The PDK used here is IHP SG13G2 with a modified .lib file: the timing, capacitance and power values were changed, while the .lef, .gds and wire RC files are unchanged. All results below are for the modified .lib, and differ from what the original PDK gives.

`src/rtl/rotation_reader.sv`:
```
// rotation_reader: streams one rotated copy of a square 8-bit image held in BRAM.
// Each output pixel (raster order) is inverse-mapped through a rotation about the
// image centre. The source address is issued to BRAM and the returned pixel is emitted.
// The rotation angle is picked once per image from a small LFSR-indexed table.
module rotation_reader #(
    parameter int          IMG_W     = 28,
    parameter logic [31:0] BASE_ADDR = 32'h0,
    parameter logic [15:0] LFSR_SEED = 16'hACE1
) (
    input  logic        clk,
    input  logic        reset,
    input  logic        start,
    input  logic        interrupt,
    output logic        image_done,
    output logic [7:0]  pixel_o,
    output logic        pixel_valid,
    output logic [31:0] bram_address,
    input  logic [31:0] bram_data
);

    localparam int                 CW       = $clog2(IMG_W);
    localparam logic [CW-1:0]      LAST     = CW'(IMG_W - 1);
    localparam logic signed [31:0] CENTRE   = 32'(IMG_W / 2);
    localparam logic signed [31:0] IMG_W_S  = 32'(IMG_W);
    localparam logic signed [31:0] ROUND_HF = 32'sd8192;

    typedef enum logic [1:0] {IDLE, RUN, DRAIN, DONE} state_t;

    state_t state, state_next;

    logic [CW-1:0]      xo, yo;
    logic [15:0]        lfsr, lfsr_next;
    logic signed [31:0] sin_q, cos_q, sin_sel, cos_sel;
    logic signed [31:0] dx, dy, x_acc, y_acc, xs, ys, lin;
    logic [31:0]        addr_calc;
    logic               in_range;
    logic               last_pixel, pipe_empty;

    logic               v1, flag1;
    logic               v2, flag2;
    logic               pv_q;
    logic [7:0]         pix_q;
    logic               stalled;
    logic [7:0]         data_hold;
    logic [7:0]         s2_pixel;

    logic               unused_bits;

    assign unused_bits = ^{bram_data[31:8], lin[31:30]};

    // Next LFSR value: Fibonacci form of x^16+x^14+x^13+x^11+1, shifting right
    always_comb begin
        lfsr_next = {lfsr[0] ^ lfsr[2] ^ lfsr[3] ^ lfsr[5], lfsr[15:1]};
    end

    // Angle table indexed by the freshly stepped LFSR; sin/cos in signed Q1.14
    always_comb begin
        sin_sel = 32'sd0;
        cos_sel = 32'sd16384;
        unique case (lfsr_next[2:0])
            3'd1: begin sin_sel =  32'sd1428; cos_sel = 32'sd16322; end
            3'd2: begin sin_sel =  32'sd2845; cos_sel = 32'sd16135; end
            3'd3: begin sin_sel =  32'sd4240; cos_sel = 32'sd15826; end
            3'd4: begin sin_sel = -32'sd4240; cos_sel = 32'sd15826; end
            3'd5: begin sin_sel = -32'sd2845; cos_sel = 32'sd16135; end
            3'd6: begin sin_sel = -32'sd1428; cos_sel = 32'sd16322; end
            default: begin sin_sel = 32'sd0; cos_sel = 32'sd16384; end
        endcase
    end

    // Inverse rotation of the current output coordinate into source space
    always_comb begin
        dx        = $signed(32'(xo)) - CENTRE;
        dy        = $signed(32'(yo)) - CENTRE;
        x_acc     = cos_q * dx + sin_q * dy + ROUND_HF;
        y_acc     = cos_q * dy - sin_q * dx + ROUND_HF;
        xs        = (x_acc >>> 14) + CENTRE;
        ys        = (y_acc >>> 14) + CENTRE;
        in_range  = (xs >= 32'sd0) && (xs < IMG_W_S) && (ys >= 32'sd0) && (ys < IMG_W_S);
        lin       = ys * IMG_W_S + xs;
        addr_calc = BASE_ADDR + {lin[29:0], 2'b00};
    end

    // Pipeline occupancy and end-of-image detection feeding the FSM
    always_comb begin
        last_pixel = (xo == LAST) && (yo == LAST);
        pipe_empty = !v1 && !v2;
    end

    // State register
    always_ff @(posedge clk) begin
        if (reset) begin
            state <= IDLE;
        end else begin
            state <= state_next;
        end
    end

    // Next-state logic and gated outputs; nothing advances while interrupt is high
    always_comb begin
        state_next  = state;
        image_done  = 1'b0;
        pixel_valid = pv_q && !interrupt;
        pixel_o     = pix_q;
        unique case (state)
            IDLE:  if (start) state_next = RUN;
            RUN:   if (!interrupt && last_pixel) state_next = DRAIN;
            DRAIN: if (!interrupt && pipe_empty) state_next = DONE;
            DONE: begin
                image_done = !interrupt;
                if (!interrupt) state_next = IDLE;
            end
            default: state_next = IDLE;
        endcase
    end

    // Pixel for the S3 load: after a stall the BRAM output has moved on, so use the held copy
    always_comb begin
        s2_pixel = stalled ? data_hold : bram_data[7:0];
    end

    // Datapath: angle latch, output counters and the three pipeline stages
    always_ff @(posedge clk) begin
        if (reset) begin
            lfsr         <= LFSR_SEED;
            sin_q        <= 32'sd0;
            cos_q        <= 32'sd0;
            xo           <= '0;
            yo           <= '0;
            bram_address <= BASE_ADDR;
            v1           <= 1'b0;
            flag1        <= 1'b0;
            v2           <= 1'b0;
            flag2        <= 1'b0;
            pv_q         <= 1'b0;
            pix_q        <= 8'd0;
            stalled      <= 1'b0;
            data_hold    <= 8'd0;
        end else begin
            if (state == IDLE && start) begin
                lfsr  <= lfsr_next;
                sin_q <= sin_sel;
                cos_q <= cos_sel;
                xo    <= '0;
                yo    <= '0;
            end
            if (!interrupt) begin
                if (state == RUN) begin
                    bram_address <= in_range ? addr_calc : BASE_ADDR;
                    flag1        <= !in_range;
                    v1           <= 1'b1;
                    if (xo == LAST) begin
                        xo <= '0;
                        yo <= (yo == LAST) ? '0 : yo + 1'b1;
                    end else begin
                        xo <= xo + 1'b1;
                    end
                end else begin
                    bram_address <= BASE_ADDR;
                    flag1        <= 1'b0;
                    v1           <= 1'b0;
                end
                v2      <= v1;
                flag2   <= flag1;
                pv_q    <= v2;
                pix_q   <= (v2 && !flag2) ? s2_pixel : 8'd0;
                stalled <= 1'b0;
            end else begin
                stalled <= 1'b1;
                if (!stalled) begin
                    data_hold <= bram_data[7:0];
                end
            end
        end
    end

endmodule

```
`config.mk`:
```
export PLATFORM = ihp-sg13g2
export DESIGN_NAME = rotation_reader
export DESIGN_NICKNAME = d
export VERILOG_FILES = /design/src/rtl/rotation_reader.sv
export SDC_FILE = /design/constraint.sdc
export NUM_CORES = 1
export LEC_CHECK = 0
export BUFFER_PORTS_ARGS = -buffer_cell sg13g2_buf_2
export CORE_MARGIN = 17
export CORE_UTILIZATION = 43
export CTS_BUF_LIST = sg13g2_buf_2 sg13g2_buf_4 sg13g2_buf_8
export DETAILED_ROUTE_END_ITERATION = 8
export LIB_FILES = /design/modified/sg13g2_stdcell_typ_1p20V_25C.lib
export SETUP_SLACK_MARGIN = 0.15
export SYNTH_ARGS = -nofsm -noshare
export SYNTH_HDL_FRONTEND = slang
export SYNTH_SLANG_ARGS = --single-unit
```
`constraint.sdc`:
```
create_clock -name clk -period 11.65 [get_ports clk]
set_clock_uncertainty 0.2 [all_clocks]
set_input_delay 2.33 -clock clk [delete_from_list [all_inputs] [get_ports clk]]
set_output_delay 2.33 -clock clk [all_outputs]
set_load 0.01 [all_outputs]
```
`ihp-sg13g2_excerpts/config.mk`:
```
# From ihp-sg13g2/config.mk (excerpt)
# The design's config.mk overrides what is set with ?=.
export DONT_USE_CELLS += \
sg13g2_lgcp_1 \
sg13g2_sighold \
sg13g2_slgcp_1 \
sg13g2_dfrbp_2
export IO_PLACER_V ?= Metal2
export IO_PLACER_H ?= Metal3
export CORE_MARGIN ?= 17.5
export PLACE_DENSITY ?= 0.65
export MIN_ROUTING_LAYER    ?= Metal2
export MAX_ROUTING_LAYER    ?= Metal5
```
`ihp-sg13g2_excerpts/tech.lef`:
```
# From ihp-sg13g2/lef/sg13g2_tech.lef (excerpt)
LAYER Metal2
  TYPE ROUTING ;
  DIRECTION VERTICAL ;
  PITCH 0.48 ;
  WIDTH 0.20 ;
END Metal2
LAYER Metal3
  TYPE ROUTING ;
  DIRECTION HORIZONTAL ;
  PITCH 0.42 ;
  WIDTH 0.20 ;
END Metal3
LAYER Metal4
  TYPE ROUTING ;
  DIRECTION VERTICAL ;
  PITCH 0.48 ;
  WIDTH 0.20 ;
END Metal4
LAYER Metal5
  TYPE ROUTING ;
  DIRECTION HORIZONTAL ;
  PITCH 0.42 ;
  WIDTH 0.20 ;
END Metal5
# From ihp-sg13g2/lef/sg13g2_stdcell.lef (excerpt)
SITE CoreSite
  CLASS CORE ;
  SIZE 0.48 BY 3.78 ;
END CoreSite
```
`ihp-sg13g2_excerpts/setRC.tcl`:
```
# From ihp-sg13g2/setRC.tcl (excerpt)
# Resistance in kohm and capacitance in pF, per um of wire. Final timing uses extracted values instead.
set_layer_rc -layer Metal2 -resistance 2.53519E-03 -capacitance 1.69121E-04
set_layer_rc -layer Metal3 -resistance 1.54329E-03 -capacitance 1.82832E-04
set_layer_rc -layer Metal4 -resistance 6.31424E-04 -capacitance 1.66454E-04
set_layer_rc -layer Metal5 -resistance 6.84051E-04 -capacitance 8.57431E-05
set_wire_rc -signal -resistance 2.07259E-03 -capacitance 1.73072E-04
set_wire_rc -clock -resistance 2.48603E-03 -capacitance 1.44812E-04
```
`ihp-sg13g2_excerpts/modified/cells.lib`:
```
/* modified .lib (not the original values) */
/* Excerpt of the modified library that the flow read. Cells: for some kinds of gate, the type with
   the most instances after synthesis of the first run. Some cells of the worst setup path after
   layout of the first run are included. Delay tables are given for some arcs of that path, cut to
   the rows and columns near its slews and loads. Where several tables fit an arc's edges, the
   slowest sets its delay; tables that set no delay on this path are left out. The other tables are
   samples, cut to their first index points. Other cells, attributes and tables are omitted. */
/* /design/modified/sg13g2_stdcell_typ_1p20V_25C.lib (modified) */
library (sg13g2_stdcell_typ_1p20V_25C) {
  delay_model : table_lookup;
  capacitive_load_unit (1,pf);
  leakage_power_unit : "1pW";
  time_unit : "1ns";
  voltage_unit : "1V";
  input_threshold_pct_fall : 50;
  input_threshold_pct_rise : 50;
  nom_voltage : 1.2;
  output_threshold_pct_fall : 50;
  output_threshold_pct_rise : 50;
  slew_lower_threshold_pct_fall : 20;
  slew_lower_threshold_pct_rise : 20;
  slew_upper_threshold_pct_fall : 80;
  slew_upper_threshold_pct_rise : 80;
  power_lut_template (POWER_7x7ds1) {
    variable_1 : input_transition_time;
    variable_2 : total_output_net_capacitance;
  }
  lu_table_template (TIMING_DELAY_7x7ds1) {
    variable_1 : input_net_transition;
    variable_2 : total_output_net_capacitance;
  }
  power_lut_template (passive_POWER_7x1ds1) {
    variable_1 : input_transition_time;
  }
  cell (sg13g2_a21oi_1) {
    area : 9.072;
    cell_leakage_power : 132.793;
    pin (Y) {
      direction : "output";
      function : "!((A1*A2)+B1)";
    }
    pin (A1) {
      direction : "input";
      capacitance : 0.00382768;
    }
    pin (A2) {
      direction : "input";
      capacitance : 0.00387285;
    }
    pin (B1) {
      direction : "input";
      capacitance : 0.00365543;
    }
  }
  cell (sg13g2_a221oi_1) {
    area : 14.5152;
    pin (Y) {
      direction : "output";
      function : "!((A1*A2)+(B1*B2)+C1)";
      timing () {
        related_pin : "B2";
        timing_sense : negative_unate;
        timing_type : combinational;
        when : "(A1 * !A2 * B1 * !C1)";
        cell_rise (TIMING_DELAY_7x7ds1) {
          index_1 ("0.0186, 0.0966, 0.174");
          index_2 ("0.001, 0.0234");
          values ( \
            "0.209305, 0.598455", \
            "0.265721, 0.6583", \
            "0.307104, 0.710465" \
          );
        }
      }
    }
    pin (A1) {
      direction : "input";
      capacitance : 0.00376752;
    }
    pin (A2) {
      direction : "input";
      capacitance : 0.00381314;
    }
    pin (B1) {
      direction : "input";
      capacitance : 0.00371415;
    }
    pin (B2) {
      direction : "input";
      capacitance : 0.00383615;
    }
    pin (C1) {
      direction : "input";
      capacitance : 0.00362699;
    }
  }
  cell (sg13g2_and2_1) {
    area : 9.072;
    cell_leakage_power : 152.747;
    pin (X) {
      direction : "output";
      function : "(A*B)";
      timing () {
        related_pin : "A";
        timing_sense : positive_unate;
        timing_type : combinational;
        cell_rise (TIMING_DELAY_7x7ds1) {
          index_1 ("0.0186, 0.0966, 0.174");
          index_2 ("0.001, 0.0234");
          values ( \
            "0.130606, 0.266112", \
            "0.19402, 0.331443", \
            "0.235634, 0.374684" \
          );
        }
      }
    }
    pin (A) {
      direction : "input";
      capacitance : 0.00284767;
    }
    pin (B) {
      direction : "input";
      capacitance : 0.00284045;
    }
  }
  cell (sg13g2_buf_1) {
    area : 7.2576;
    cell_leakage_power : 179.817;
    pin (X) {
      direction : "output";
      function : "A";
    }
    pin (A) {
      direction : "input";
      capacitance : 0.002535;
    }
  }
  cell (sg13g2_buf_2) {
    area : 9.072;
    pin (X) {
      direction : "output";
      function : "A";
      timing () {
        related_pin : "A";
        timing_sense : positive_unate;
        timing_type : combinational;
        cell_rise (TIMING_DELAY_7x7ds1) {
          index_1 ("0.174, 0.3294");
          index_2 ("0.001, 0.0468, 0.078, 0.1296");
          values ( \
            "0.17189, 0.278026, 0.341951, 0.447056", \
            "0.223076, 0.335387, 0.39827, 0.502764" \
          );
        }
      }
    }
    pin (A) {
      direction : "input";
      capacitance : 0.00293357;
    }
  }
  cell (sg13g2_dfrbpq_1) {
    area : 48.9888;
    cell_leakage_power : 949.56;
    pin (Q) {
      direction : "output";
      function : "IQ";
      timing () {
        related_pin : "CLK";
        timing_sense : non_unate;
        timing_type : rising_edge;
        cell_rise (TIMING_DELAY_7x7ds1) {
          index_1 ("0.0186, 0.0966");
          index_2 ("0.001, 0.0234");
          values ( \
            "0.246973, 0.350058", \
            "0.306335, 0.410329" \
          );
        }
      }
    }
    pin (CLK) {
      direction : "input";
      capacitance : 0.00351749;
      internal_power () {
        rise_power (passive_POWER_7x1ds1) {
          index_1 ("0.0186, 0.0966");
          values ( \
            "0.0143608, 0.0138587" \
          );
        }
      }
    }
    pin (D) {
      direction : "input";
      capacitance : 0.00180292;
    }
    pin (RESET_B) {
      direction : "input";
      capacitance : 0.00646006;
    }
    ff (IQ,IQN) {
      clear : "RESET_B'";
      clocked_on : "CLK";
      next_state : "D";
    }
  }
  cell (sg13g2_inv_1) {
    area : 5.4432;
    cell_leakage_power : 124.746;
    pin (Y) {
      direction : "output";
      function : "!(A)";
      timing () {
        related_pin : "A";
        timing_sense : negative_unate;
        timing_type : combinational;
        cell_fall (TIMING_DELAY_7x7ds1) {
          index_1 ("0.174, 0.3294, 0.6408");
          index_2 ("0.0234, 0.039");
          values ( \
            "0.203539, 0.26287", \
            "0.271806, 0.348344", \
            "0.372643, 0.476349" \
          );
        }
      }
    }
    pin (A) {
      direction : "input";
      capacitance : 0.00295347;
    }
  }
  cell (sg13g2_mux2_1) {
    area : 18.144;
    cell_leakage_power : 298.07;
    pin (X) {
      direction : "output";
      function : "(!S*A0)+(S*A1)";
      timing () {
        related_pin : "S";
        timing_sense : negative_unate;
        timing_type : combinational;
        when : "(A0 * !A1)";
        cell_fall (TIMING_DELAY_7x7ds1) {
          index_1 ("0.0966, 0.174, 0.3294, 0.6408");
          index_2 ("0.001, 0.0234");
          values ( \
            "0.21499, 0.297496", \
            "0.241582, 0.323941", \
            "0.279728, 0.362204", \
            "0.335521, 0.418027" \
          );
        }
      }
    }
    pin (A0) {
      direction : "input";
      capacitance : 0.00347569;
    }
    pin (A1) {
      direction : "input";
      capacitance : 0.00360576;
    }
    pin (S) {
      direction : "input";
      capacitance : 0.00631289;
    }
  }
  cell (sg13g2_nand2_1) {
    area : 7.2576;
    cell_leakage_power : 80.4331;
    pin (Y) {
      direction : "output";
      function : "!(A*B)";
    }
    pin (A) {
      direction : "input";
      capacitance : 0.00372285;
    }
    pin (B) {
      direction : "input";
      capacitance : 0.00384177;
    }
  }
  cell (sg13g2_nand2b_1) {
    area : 9.072;
    pin (Y) {
      direction : "output";
      function : "!(!A_N*B)";
      timing () {
        related_pin : "A_N";
        timing_sense : positive_unate;
        timing_type : combinational;
        cell_rise (TIMING_DELAY_7x7ds1) {
          index_1 ("0.0186, 0.0966, 0.174");
          index_2 ("0.039, 0.0648");
          values ( \
            "0.178803, 0.258808", \
            "0.216664, 0.296589", \
            "0.240606, 0.320489" \
          );
        }
      }
    }
    pin (A_N) {
      direction : "input";
      capacitance : 0.00289241;
    }
    pin (B) {
      direction : "input";
      capacitance : 0.00390273;
    }
  }
  cell (sg13g2_nor2_1) {
    area : 7.2576;
    cell_leakage_power : 87.8989;
    pin (Y) {
      direction : "output";
      function : "!(A+B)";
      timing () {
        related_pin : "A";
        timing_sense : negative_unate;
        timing_type : combinational;
        cell_rise (TIMING_DELAY_7x7ds1) {
          index_1 ("0.0186, 0.0966");
          index_2 ("0.001, 0.0234");
          values ( \
            "0.0742478, 0.306063", \
            "0.116131, 0.361151" \
          );
        }
      }
    }
    pin (A) {
      direction : "input";
      capacitance : 0.00331434;
    }
    pin (B) {
      direction : "input";
      capacitance : 0.00318178;
    }
  }
  cell (sg13g2_o21ai_1) {
    area : 9.072;
    cell_leakage_power : 193.759;
    pin (Y) {
      direction : "output";
      function : "!((A1+A2)*B1)";
      timing () {
        related_pin : "B1";
        timing_sense : negative_unate;
        timing_type : combinational;
        when : "(!A1 * A2)";
        cell_fall (TIMING_DELAY_7x7ds1) {
          index_1 ("0.0186, 0.0966, 0.174, 0.3294");
          index_2 ("0.001, 0.0234");
          values ( \
            "0.0372497, 0.153014", \
            "0.0626088, 0.201184", \
            "0.0760749, 0.242363", \
            "0.0933038, 0.305861" \
          );
        }
      }
      internal_power () {
        related_pin : "B1";
        rise_power (POWER_7x7ds1) {
          index_1 ("0.0186, 0.0966, 0.174");
          index_2 ("0.001, 0.0234, 0.039");
          values ( \
            "0.0022785, 0.00296946, 0.0029592", \
            "0.00207216, 0.00265191, 0.00270434", \
            "0.00227165, 0.00245729, 0.00264074" \
          );
        }
      }
    }
    pin (A1) {
      direction : "input";
      capacitance : 0.00387728;
    }
    pin (A2) {
      direction : "input";
      capacitance : 0.00384169;
    }
    pin (B1) {
      direction : "input";
      capacitance : 0.00369107;
    }
  }
  cell (sg13g2_or2_1) {
    area : 9.072;
    cell_leakage_power : 159.704;
    pin (X) {
      direction : "output";
      function : "(A+B)";
      timing () {
        related_pin : "B";
        timing_sense : positive_unate;
        timing_type : combinational;
        cell_rise (TIMING_DELAY_7x7ds1) {
          index_1 ("0.0186, 0.0966, 0.174, 0.3294");
          index_2 ("0.001, 0.0234");
          values ( \
            "0.10125, 0.228563", \
            "0.167547, 0.296213", \
            "0.209118, 0.339419", \
            "0.266599, 0.403631" \
          );
        }
      }
    }
    pin (A) {
      direction : "input";
      capacitance : 0.00333281;
    }
    pin (B) {
      direction : "input";
      capacitance : 0.00310111;
    }
  }
  cell (sg13g2_tiehi) {
    area : 7.2576;
    cell_leakage_power : 56.9048;
    pin (L_HI) {
      direction : "output";
      function : "1";
    }
  }
  cell (sg13g2_xnor2_1) {
    area : 14.5152;
    cell_leakage_power : 231.773;
    pin (Y) {
      direction : "output";
      function : "!(A^B)";
      internal_power () {
        related_pin : "B";
        rise_power (POWER_7x7ds1) {
          index_1 ("0.0186, 0.0966, 0.174");
          index_2 ("0.001, 0.0234");
          values ( \
            "0.0127275, 0.0126746", \
            "0.012188, 0.0124402", \
            "0.0121969, 0.0124625" \
          );
        }
      }
    }
    pin (A) {
      direction : "input";
      capacitance : 0.00736454;
    }
    pin (B) {
      direction : "input";
      capacitance : 0.00666569;
    }
  }
  cell (sg13g2_xor2_1) {
    area : 14.5152;
    pin (X) {
      direction : "output";
      function : "(A^B)";
      timing () {
        related_pin : "B";
        timing_sense : non_unate;
        timing_type : combinational;
        cell_fall (TIMING_DELAY_7x7ds1) {
          index_1 ("0.3294, 0.6408, 1.263");
          index_2 ("0.001, 0.0234, 0.039");
          values ( \
            "0.137836, 0.334219, 0.431975", \
            "0.181227, 0.441649, 0.564935", \
            "0.239482, 0.594855, 0.756524" \
          );
        }
      }
    }
    pin (A) {
      direction : "input";
      capacitance : 0.0075263;
    }
    pin (B) {
      direction : "input";
      capacitance : 0.00672765;
    }
  }
}
```
The following results are with the modified .lib, not the original.
**Cells and area after synthesis of the first run, for the excerpt's cell types**

Instances and area:

| cell | count | area (um2) |
|---|---|---|
| o21ai_1 | 427 | 3873.7 |
| nand2_1 | 414 | 3004.6 |
| nor2_1 | 333 | 2416.8 |
| buf_1 | 319 | 2315.2 |
| a21oi_1 | 306 | 2776.0 |
| xnor2_1 | 289 | 4194.9 |
| nand2b_1 | 120 | 1088.6 |
| xor2_1 | 112 | 1625.7 |
| and2_1 | 107 | 970.7 |
| inv_1 | 105 | 571.5 |
| a221oi_1 | 97 | 1408.0 |
| buf_2 | 95 | 861.8 |
| dfrbpq_1 | 76 | 3723.1 |
| mux2_1 | 76 | 1378.9 |
| or2_1 | 74 | 671.3 |
| tiehi | 1 | 7.3 |
| types not in the excerpt (23) | 887 | 10022.4 |
| total | 3838 | 40910.8 |

**Slew, load and delay along the final worst setup path of the first run**

Loads are pin plus wire capacitance. Wire resistance can move a delay away from a plain table lookup.

- Path kind: register to register
- Launch clock arrival: 0.3833 ns

Arcs:

| cell | pins | edges | input wire delay (ns) | input slew (ns) | output load (pF) | arc delay (ns) |
|---|---|---|---|---|---|---|
| dfrbpq_1 | CLK -> Q | rise -> rise | 0.0000 | 0.0582 | 0.0220 | 0.3742 |
| buf_1 | A -> X | rise -> rise | 0.0003 | 0.1524 | 0.0312 | 0.2721 |
| buf_1 | A -> X | rise -> rise | 0.0004 | 0.1947 | 0.0318 | 0.2893 |
| buf_1 | A -> X | rise -> rise | 0.0002 | 0.1984 | 0.0230 | 0.2549 |
| nand2b_1 | A_N -> Y | rise -> rise | 0.0002 | 0.1483 | 0.0565 | 0.2862 |
| buf_2 | A -> X | rise -> rise | 0.0010 | 0.2822 | 0.0507 | 0.3251 |
| o21ai_1 | B1 -> Y | rise -> fall | 0.0006 | 0.1638 | 0.0083 | 0.1274 |
| a21o_1 | A1 -> X | fall -> fall | 0.0001 | 0.1086 | 0.0074 | 0.2797 |
| a221oi_1 | A2 -> Y | fall -> rise | 0.0001 | 0.0795 | 0.0146 | 0.5144 |
| xor2_1 | B -> X | rise -> fall | 0.0002 | 0.5023 | 0.0049 | 0.2022 |
| buf_2 | A -> X | fall -> fall | 0.0000 | 0.1483 | 0.0236 | 0.2111 |
| or3_2 | A -> X | fall -> fall | 0.0006 | 0.0746 | 0.0306 | 0.4761 |
| [13 not listed] | -- | -- | -- | -- | -- | -- |
| or2_1 | B -> X | rise -> rise | 0.0009 | 0.1478 | 0.0071 | 0.2304 |
| buf_1 | A -> X | rise -> rise | 0.0000 | 0.0932 | 0.0460 | 0.3074 |
| inv_1 | A -> Y | rise -> fall | 0.0008 | 0.2803 | 0.0288 | 0.2747 |
| nand2_1 | B -> Y | fall -> rise | 0.0002 | 0.1964 | 0.0134 | 0.1422 |
| o21ai_1 | B1 -> Y | rise -> fall | 0.0001 | 0.1083 | 0.0066 | 0.1004 |
| a221oi_1 | B2 -> Y | fall -> rise | 0.0001 | 0.0876 | 0.0044 | 0.3193 |
| buf_2 | A -> X | rise -> rise | 0.0000 | 0.2483 | 0.0139 | 0.2270 |
| xnor2_1 | A -> Y | rise -> rise | 0.0001 | 0.0687 | 0.0073 | 0.1381 |
| xnor2_1 | B -> Y | rise -> rise | 0.0000 | 0.1173 | 0.0217 | 0.2632 |
| mux2_1 | S -> X | rise -> fall | 0.0006 | 0.2577 | 0.0078 | 0.2872 |
| a21oi_2 | A2 -> Y | fall -> rise | 0.0000 | 0.0624 | 0.0126 | 0.1978 |
| a21o_1 | B1 -> X | rise -> rise | 0.0002 | 0.2973 | 0.0032 | 0.2711 |

- Arrival: 10.9341 ns
- Required time: 11.6213 ns
- Slack: 0.6872 ns

The following results are with the modified .lib, not the original.
==> impl_metrics.json, run 1 <==
{
  "fillers": 6282,
  "synth.area.top_cells": "xnor2_1, o21ai_1, dfrbpq_1, nand2_1, a21oi_1",
  "placed_cells": 3867,
  "ant_nets": 0,
  "clock_sinks": 76,
  "maxCapViolations": 0,
  "critPathMaxFanout": 8,
  "cts_inserted_buffers": 17,
  "place.port_buffers": 31,
  "drive_gt1_share_pct": 2.807,
  "yosys-top-cells-count": "o21ai_1, nand2_1, nor2_1, buf_1, a21oi_1",
  "synth.top_cell.area_share_pct": 10.25,
  "cp-start-kind": "flop",
  "syn_inst": 3838,
  "ys.warnings.count": 1,
  "antennaDiodeCount": 0,
  "cellLeakagePower_nw": 3503,
  "syn-cell-area_um2": 40920,
  "worstPathArrival_ns": 10.93,
  "yosysMostFrequentCell": "o21ai_1",
  "grtUsageTotal_pct": 11.80,
  "cts_root_buffer": "buf_8",
  "synth_top_area_cell": "xnor2_1",
  "grt_pass1_vias": 24800,
  "layout.nets": 3988,
  "finalCriticalPeriod_ns": 10.96,
  "start_util_pct": 43.37,
  "vias": 27360,
  "synth.area.mux_share_pct": 3.371,
  "io_pins": 78,
  "wl_metal4_um": 10310,
  "grt_max_degree": 17,
  "final_max_slew_viol_count": 0,
  "metal3_wirelength_um": 51270,
  "slowest_stage": "a221oi_1",
  "synth_flop_cell": "dfrbpq_1",
  "multi_input_area_um2": 32360,
  "viasPerCell": 6.921,
  "final.period_utilization_pct": 94.10,
  "dieArea_um2": 117300,
  "cts_tree": "done",
  "die_y_um": 342.5,
  "num_tap_cells": 0,
  "comb_power_share_pct": 71.6,
  "crit_family": "compound AO/OA/AOI/OAI gates",
  "placedInstanceArea_um2": 40370,
  "critical_path_class": "flop to flop",
  "clk_latency_ns": 0.38,
  "worst_setup_path_end_kind": "flop",
  "syn_to_final_growth_pct": 1.197,
  "rsz0062_at_grt": "false",
  "metal2Wirelength_um": 48840,
  "peakVddDrop_v": 0.004626,
  "path_buf_inv": 10,
  "gp_congestion": 0.6280,
  "dieWidth_um": 342.5,
  "synth_compound_area_share_pct": 27.12,
  "ys_seq_area_share_pct": 9.101,
  "finish.instance_area_um2": 41410,
  "powerDensity_nw_per_um2": 67.62,
  "failed_checks": "fanout limit",
  "post_synth_num_cell_types": 39,
  "path_clk_slew_ns": 0.06,
  "swShare_pct": 39.16,
  "seq_area_um2": 3725,
  "htreeDepth": 4,
  "intPower_mw": 1.700,
  "max_freq_mhz": 91.22,
  "grt_pass1_wl_um": 166100,
  "grt_overflow": 0,
  "status": "finished with violations",
  "synth_comb_area_leader": "simple AND/OR/NAND/NOR gates",
  "relSlewSlack_pct": 56.31,
  "layout.cells.non_filler": 3954,
  "cts_hold_buf": 0,
  "dr.pass1.iters": 7,
  "cp_common_cell": "buf_2",
  "worstHoldPathType": "flop to flop",
  "core_um2": 94350,
  "setup_viol": 0,
  "cp.required_ns": 11.62,
  "drt-total-wl_um": 111200,
  "hpwl_um": 91790,
  "antenna_found_initial": 0,
  "critPathMaxStageDelay_ns": 0.51,
  "p_seq_share_pct": 17.5,
  "drc_errors": 0,
  "finalHoldViolations": 0,
  "drv_fanout": 1,
  "tightest_slew_ns": 1.096,
  "drtIter0Drc": 2403,
  "syn_area_per_cell_um2": 10.66,
  "switching_power_mw": 1.096,
  "wl_per_cell_um": 28.11,
  "p_clk_share_pct": 11.0,
  "rows": 81,
  "synth_seq_cells": 76,
  "synthSimpleGateAreaFrac_pct": 34.27,
  "synth_xor_area_share_pct": 14.23,
  "cts_buffer_depth": 2
}
tightest hold or removal path, delay by kind of cell (launching register included):
kind	cells	cell delay, ns
and+or+nand+nor	1	0.05
DFF	1	0.30
AOI/OAI and AO/OA	1	0.05
power by group through the flow:
stage	clock network [mW]	logic, mW	registers (mW)
floorplan	0	1.59	0.493
CTS	0.308	1.88	0.489
global placement	0	1.83	0.496
finish	0.307	2.00	0.489
global route	0.319	2.15	0.490
detailed placement	0	1.85	0.496
routing by layer:
| metal | global-route usage [%] | up-vias | part of all wire (%) |
|---|---|---|---|
| Metal5 | 0 | - | 0.66 |
| Metal4 | 0.8225 | 89 | 9.3 |
| Metal3 | 20.16 | 1501 | 46 |
| Metal2 | 26.88 | 12440 | 44 |
| Metal1 | - | 13330 | - |
through the flow:
| stage | power (mW) | utilization (%) | TNS (ns) | hold WS [ns] | setup slack, ns |
|---|---|---|---|---|---|
| after floorplan | 2.080 | - | 0 | 0.2497 | 2.381 |
| after CTS | 2.673 | 43.33 | 0 | 0.2564 | 0.3022 |
| final | 2.800 | 43.88 | 0 | 0.2495 | 0.6872 |
| after detailed placement | 2.346 | 42.78 | -0.03743 | 0.2309 | -0.03743 |
| after global routing | 2.955 | 43.88 | 0 | 0.2768 | 0.03716 |
| after global placement | 2.323 | 42.78 | 0 | 0.2256 | 0.2103 |
logic make-up after synthesis:
kind of cell,Yosys count
simple gates,1612
compound gates,1090
buf+inv,581
xor+xnor,401
mux,76
flops,76
other cells,2
path summary, 6_finish.rpt:
kind / startpoint / end / slack [ns] / depth (start not counted)
setup / recovery: xo[2]$_SDFF_PP0_ / bram_address[11]$_SDFFE_PP0N_ / 0.69 / 36
hold / removal: bram_address[2]$_SDFFE_PP0N_ / bram_address[2]$_SDFFE_PP0N_ / 0.25 / 2
setup reg to reg: xo[2]$_SDFF_PP0_ / bram_address[11]$_SDFFE_PP0N_ / 0.69 / 36
hold reg to reg: bram_address[2]$_SDFFE_PP0N_ / bram_address[2]$_SDFFE_PP0N_ / 0.25 / 2
area by class of cell:
cell class	count	share of cell area (%)
multi-input combinational	3179	78.16
sequential	76	8.996
timing repair buffer	474	8.615
tie	98	1.718
inverter	106	1.407
clock buffer	21	1.109
state kept, by name, indices dropped and copies added, names as in the netlist, 2 cells and up:
name,count
lfsr,16
yo,5
bram_address,10
state,2
sin_q,11
data_hold,8
xo,5
cos_q,5
pixel_o,8
layout by cell type (no fill, tap or decap), types with 54 or more instances in the layout:
master,n
o21ai_1,427
xor2_1,112
nand3_1,150
and2_1,106
a221oi_1,97
dfrbpq_1,75
nand4_1,61
mux2_1,76
nor2_1,333
nor3_1,90
tiehi,76
a22oi_1,152
nand2_1,413
a21oi_1,305
buf_2,54
buf_1,416
or2_1,74
inv_1,105
a21o_1,97
xnor2_1,289
nand2b_1,120
nor2b_1,89
repair_timing:
| item | CTS | global route |
|---|---|---|
| setup buffers | 6 | 60 |
| gates resized for setup | 0 | 14 |
| endpoints found under the hold margin | 0 | 0 |
| endpoints found under the setup margin | 1 | 8 |
| pin swaps | 3 | 32 |
| cloned | 0 | 0 |
Note: power is estimated with default switching activity, not from simulation.
==> inputs of run 2 (changes only) <==
==> constraint.sdc (replaced) <==
create_clock -name clk -period 11.65 [get_ports clk]
set_clock_uncertainty 0.2 [all_clocks]
set_input_delay 1.7475 -clock clk [delete_from_list [all_inputs] [get_ports clk]]
set_output_delay 1.7475 -clock clk [all_outputs]
set_load 0.01 [all_outputs]
The following results are with the modified .lib, not the original.
==> run 2 against run 1 <==
  * The flow still finishes with violations (fanout limit)
  * Register-to-register slack better by 0.13 ns
  * Power fell by 0.76%
  * Global-route usage rose by 0.056 points
  * Largest cell class unchanged
==> impl_metrics.json, run 2 (synthesized netlist as in run 1, its figures left out) <==
{
  "critPathMaxFanout": 8,
  "syn_to_final_growth_pct": 1.104,
  "clock_sinks": 76,
  "drc_errors": 0,
  "grt_pass1_wl_um": 167100,
  "setup_viol": 0,
  "grt_pass1_vias": 25130,
  "finalCriticalPeriod_ns": 10.84,
  "core_um2": 94350,
  "placedInstanceArea_um2": 40420,
  "dieWidth_um": 342.5,
  "viasPerCell": 6.940,
  "cts_inserted_buffers": 17,
  "finish.instance_area_um2": 41370,
  "crit_family": "compound AO/OA/AOI/OAI gates",
  "largest_reg_flops": 16,
  "cp-start-kind": "flop",
  "path_clk_slew_ns": 0.05,
  "cts_root_buffer": "buf_8",
  "relSlewSlack_pct": 55.11,
  "rsz0062_at_grt": "false",
  "regMostFlops": "lfsr",
  "grt_max_degree": 17,
  "die_y_um": 342.5,
  "tightest_slew_ns": 1.126,
  "final_util_pct": 43.84,
  "total_power_mw": 2.779,
  "fin_setup_tns_ns": 0,
  "hpwl_um": 91510,
  "htreeDepth": 4,
  "layout_commonest_cell": "o21ai_1",
  "slowest_stage": "or3_1",
  "ant_nets": 0,
  "gp_congestion": 0.6091,
  "grt_overflow": 0,
  "worstPathArrival_ns": 10.83,
  "cts_buffer_depth": 2,
  "dieArea_um2": 117300,
  "maxCapViolations": 0,
  "start_util_pct": 43.37,
  "drt-total-wl_um": 111000,
  "vias": 27390,
  "finalHoldViolations": 0,
  "final.period_utilization_pct": 93.02,
  "critical_path_class": "flop to flop",
  "num_tap_cells": 0,
  "final_max_slew_viol_count": 0,
  "failed_checks": "fanout limit",
  "cellLeakagePower_nw": 3503,
  "peakVddDrop_v": 0.006454,
  "grtUsageTotal_pct": 11.85,
  "worstHoldPathType": "flop to flop",
  "powerDensity_nw_per_um2": 67.17,
  "cts_tree": "done",
  "fillers": 6249,
  "cp.required_ns": 11.64,
  "reg_top3": "lfsr (16), sin_q (11), bram_address (10)",
  "final_cell_mix": "o21ai_1, nand2_1, buf_1",
  "critPathMaxStageDelay_ns": 0.51,
  "place.port_buffers": 31,
  "clk_latency_ns": 0.38,
  "antennaDiodeCount": 0,
  "path_buf_inv": 5,
  "layout.nets": 3981,
  "dr.pass1.iters": 5,
  "wl_per_cell_um": 28.13,
  "status": "finished with violations",
  "max_freq_mhz": 92.28,
  "cts_hold_buf": 0,
  "io_pins": 78,
  "worst_setup_path_end_kind": "flop",
  "drive_gt1_share_pct": 2.964,
  "rows": 81,
  "drtIter0Drc": 2566,
  "antenna_found_initial": 0,
  "drv_fanout": 1
}
[run 2: power by group]
part / internal, mW / switching (mW)
Combinational: 1.00 / 0.976
Sequential: 0.480 / 0.00871
Clock: 0.214 / 0.0923
Total: 1.70 / 1.08
[run 2: final timing paths]
| check | startpoint | slack, ns | end | cells after the start |
|---|---|---|---|---|
| setup reg to reg | yo[2]$_SDFF_PP0_ | 0.81 | bram_address[11]$_SDFFE_PP0N_ | 33 |
| setup / recovery | yo[2]$_SDFF_PP0_ | 0.81 | bram_address[11]$_SDFFE_PP0N_ | 33 |
| hold reg to reg | bram_address[7]$_SDFFE_PP0N_ | 0.25 | bram_address[7]$_SDFFE_PP0N_ | 2 |
| hold / removal | bram_address[7]$_SDFFE_PP0N_ | 0.25 | bram_address[7]$_SDFFE_PP0N_ | 2 |
[run 2: final cells by class]
type,count,area [µm²],area share [%]
clock buffer,21,459.0,1.110
multi-input combinational,3179,32370,78.25
tie,98,711.2,1.719
sequential,76,3723,9.000
timing repair buffer,467,3524,8.518
inverter,106,582.4,1.408
[run 2: through the flow]
step / setup slack (ns) / hold WS, ns / instances
finish: 0.8136 / 0.2528 / 3947
global route: 0.1035 / 0.2765 / 3947
CTS: 0.1545 / 0.2597 / 3895
detailed placement: 0.1846 / 0.2356 / 3874
global placement: 0.2724 / 0.2268 / 3874
floorplan: 2.381 / 0.2497 / 3934
[run 2: what timing repair did]
item | in CTS | in global routing
setup endpoints to repair | 1 | 8
resized for setup | 0 | 12
setup buffers | 0 | 52
pin swaps | 1 | 25
[run 2: worst register-to-register path: cells and delay by family, from the launching register on]
family	cells	stage delay (ns)
AO/OA/AOI/OAI	15	5.25
buffers and inverters	5	1.37
AND/OR/NAND/NOR	9	2.52
XOR/XNOR	2	0.49
flip-flops	1	0.45
multiplexers	2	0.40
[run 2: layer usage]
layer   track usage [%]  share of wire, %  wire (µm)
Metal3            20.12                46      51080
Metal4           0.9733               9.9      10960
Metal5           0.1251              0.77        851
Metal2            26.88                43      48160
==> inputs of run 3 (changes only) <==
- CELL_PAD_IN_SITES_DETAIL_PLACEMENT: default -> 0
- CELL_PAD_IN_SITES_GLOBAL_PLACEMENT: default -> 1
- CORE_MARGIN: 17 -> 20
- PLACE_DENSITY_LB_ADDON: default -> 0.1
The following results are with the modified .lib, not the original.
==> run 3 against run 2 <==
  * The flow still finishes with violations (fanout limit)
  * Combinational power barely moved
  * Utilization rose by 0.75 points
  * Sequential share of layout area barely moved
  * Die area rose by 3.5%
==> impl_metrics.json, run 3 (synthesized netlist as in run 1, its figures left out) <==
{
  "r2r-start": "xo[1]$_SDFF_PP0_",
  "dp_slack_ns": -0.2245,
  "powerDensity_nw_per_um2": 67.40,
  "max_freq_mhz": 91.00,
  "cts_inserted_buffers": 17,
  "critPathMaxStageDelay_ns": 0.64,
  "status": "finished with violations",
  "grt_pass1_wl_um": 180700,
  "slowest_stage": "a221oi_1",
  "hpwl_um": 102000,
  "min_from": "bram_address[3]$_SDFFE_PP0N_",
  "switching_power_mw": 1.108,
  "path_clk_slew_ns": 0.06,
  "regMostFlops": "lfsr",
  "wl_per_cell_um": 30.96,
  "drtIter0Drc": 2667,
  "num_tap_cells": 0,
  "start_util_pct": 43.91,
  "failed_checks": "fanout limit",
  "setup_slack_ns": 0.6609,
  "worstHoldPathType": "flop to flop",
  "clk_latency_ns": 0.39,
  "tightest_slew_ns": 1.111,
  "antennaDiodeCount": 0,
  "rsz0062_at_grt": "false",
  "multi_input_area_um2": 32400,
  "htreeDepth": 4,
  "io_pins": 78,
  "path_buf_inv": 7,
  "die_y_um": 348.5,
  "dieWidth_um": 348.5,
  "comb_power_share_pct": 71.5,
  "hold_path_depth": 2,
  "reg_top3": "lfsr (16), sin_q (11), bram_address (10)",
  "cts_root_buffer": "buf_8",
  "r2r_cells": 35,
  "largest_reg_flops": 16,
  "cellLeakagePower_nw": 3420,
  "clock_sinks": 76,
  "critical_path_class": "flop to flop",
  "layout.cells.non_filler": 3964,
  "gp_congestion": 0.5803,
  "fillers": 6236,
  "grt_max_degree": 17,
  "grtUsageTotal_pct": 12.60,
  "p_clk_share_pct": 11.1,
  "cts_tree": "done",
  "critPathMaxFanout": 8,
  "drc_errors": 0,
  "finalHoldViolations": 0,
  "vias": 27900,
  "final.period_utilization_pct": 94.33,
  "viasPerCell": 7.038,
  "intPower_mw": 1.689,
  "layout.nets": 3998,
  "rows": 80,
  "core_um2": 93190,
  "syn_to_final_growth_pct": 1.557,
  "final_cell_mix": "o21ai_1, nand2_1, buf_1",
  "final_util_pct": 44.59,
  "peakVddDrop_v": 0.005137,
  "cts_buffer_depth": 2,
  "seq_area_um2": 3725,
  "cp.required_ns": 11.64,
  "p_seq_share_pct": 17.4,
  "layout_commonest_cell": "o21ai_1",
  "cp-start-kind": "flop",
  "dr.pass1.iters": 5,
  "swShare_pct": 39.57,
  "min_to": "bram_address[3]$_SDFFE_PP0N_",
  "crit_family": "compound AO/OA/AOI/OAI gates",
  "drt-total-wl_um": 122700,
  "placed_cells": 3876,
  "place.port_buffers": 31,
  "ff2ff_setup_slack_ns": 0.66,
  "grt_overflow": 0,
  "relSlewSlack_pct": 55.68,
  "ant_nets": 0,
  "drive_gt1_share_pct": 3.582,
  "total_power_mw": 2.801,
  "maxCapViolations": 0,
  "reg2reg_to": "bram_address[11]$_SDFFE_PP0N_",
  "final_max_slew_viol_count": 0,
  "antenna_found_initial": 0,
  "worstPathArrival_ns": 10.98,
  "dieArea_um2": 121400,
  "finalCriticalPeriod_ns": 10.99,
  "grt_pass1_vias": 25530,
  "setup_viol": 0,
  "drv_fanout": 1,
  "worst_setup_path_end_kind": "flop"
}
run 3: changes by cell type in the layout (fill, tap and decap cells not counted), sizes merged:
cell  before  now
buf      488  505
run 3: worst min-delay path, stage by stage (launching register included):
cell and delay, ns:
dfrbpq_1 0.30, nand2_1 0.05, o21ai_1 0.05
run 3: routing by layer:
layer | wire [µm] | global-route usage [%] | vias to the layer above
Metal1 | - | - | 13360
Metal2 | 56220 | 29.62 | 12960
Metal3 | 55770 | 20.67 | 1518
Metal4 | 9975 | 0.8190 | 62
Metal5 | 738 | 0.1930 | -
run 3: worst max path at each step:
stage                                start                       endpoint  slack [ns]  cells after the start
detailed placement  sin_q[30]$_SDFFE_PP0P_  bram_address[11]$_SDFFE_PP0N_       -0.22                     30
floorplan                 yo[2]$_SDFF_PP0_  bram_address[11]$_SDFFE_PP0N_        2.38                     34
CTS                       yo[2]$_SDFF_PP0_  bram_address[11]$_SDFFE_PP0N_        0.16                     30
finish                    xo[1]$_SDFF_PP0_  bram_address[11]$_SDFFE_PP0N_        0.66                     35
global placement     sin_q[7]$_SDFFE_PP0P_  bram_address[11]$_SDFFE_PP0N_       -0.12                     29
global route              xo[1]$_SDFF_PP0_  bram_address[11]$_SDFFE_PP0N_        0.03                     35
run 3: timing repair:
| action | CTS | global route |
|---|---|---|
| setup buffers | 5 | 62 |
| setup endpoints to repair | 1 | 5 |
| gates resized for setup | 1 | 30 |
| hold buffers | 0 | 0 |
| pin swaps | 5 | 33 |
run 3: through the flow:
stage / hold slack [ns] / cell area [µm²] / setup TNS, ns
after floorplan: 0.2497 / 41610 / 0
final: 0.2573 / 41550 / 0
after detailed placement: 0.2370 / 40440 / -0.2245
after global routing: 0.2927 / 41550 / 0
after CTS: 0.2628 / 40940 / 0
after global placement: 0.2254 / 40440 / -0.1207
run 3: power groups by stage:
stage	Sequential [mW]	Clock, mW	Combinational, mW
detailed placement	0.496	0	1.92
floorplan	0.493	0	1.59
CTS	0.488	0.314	1.93
global placement	0.495	0	1.89
global route	0.489	0.324	2.17
finish	0.489	0.310	2.00
run 3: final cells by class:
cell class	instances	area share, %
Inverter	106	1.406
Multi-Input combinational cell	3179	77.98
Clock buffer	21	1.105
Timing Repair Buffer	484	8.833
Tie cell	98	1.712
Sequential cell	76	8.964
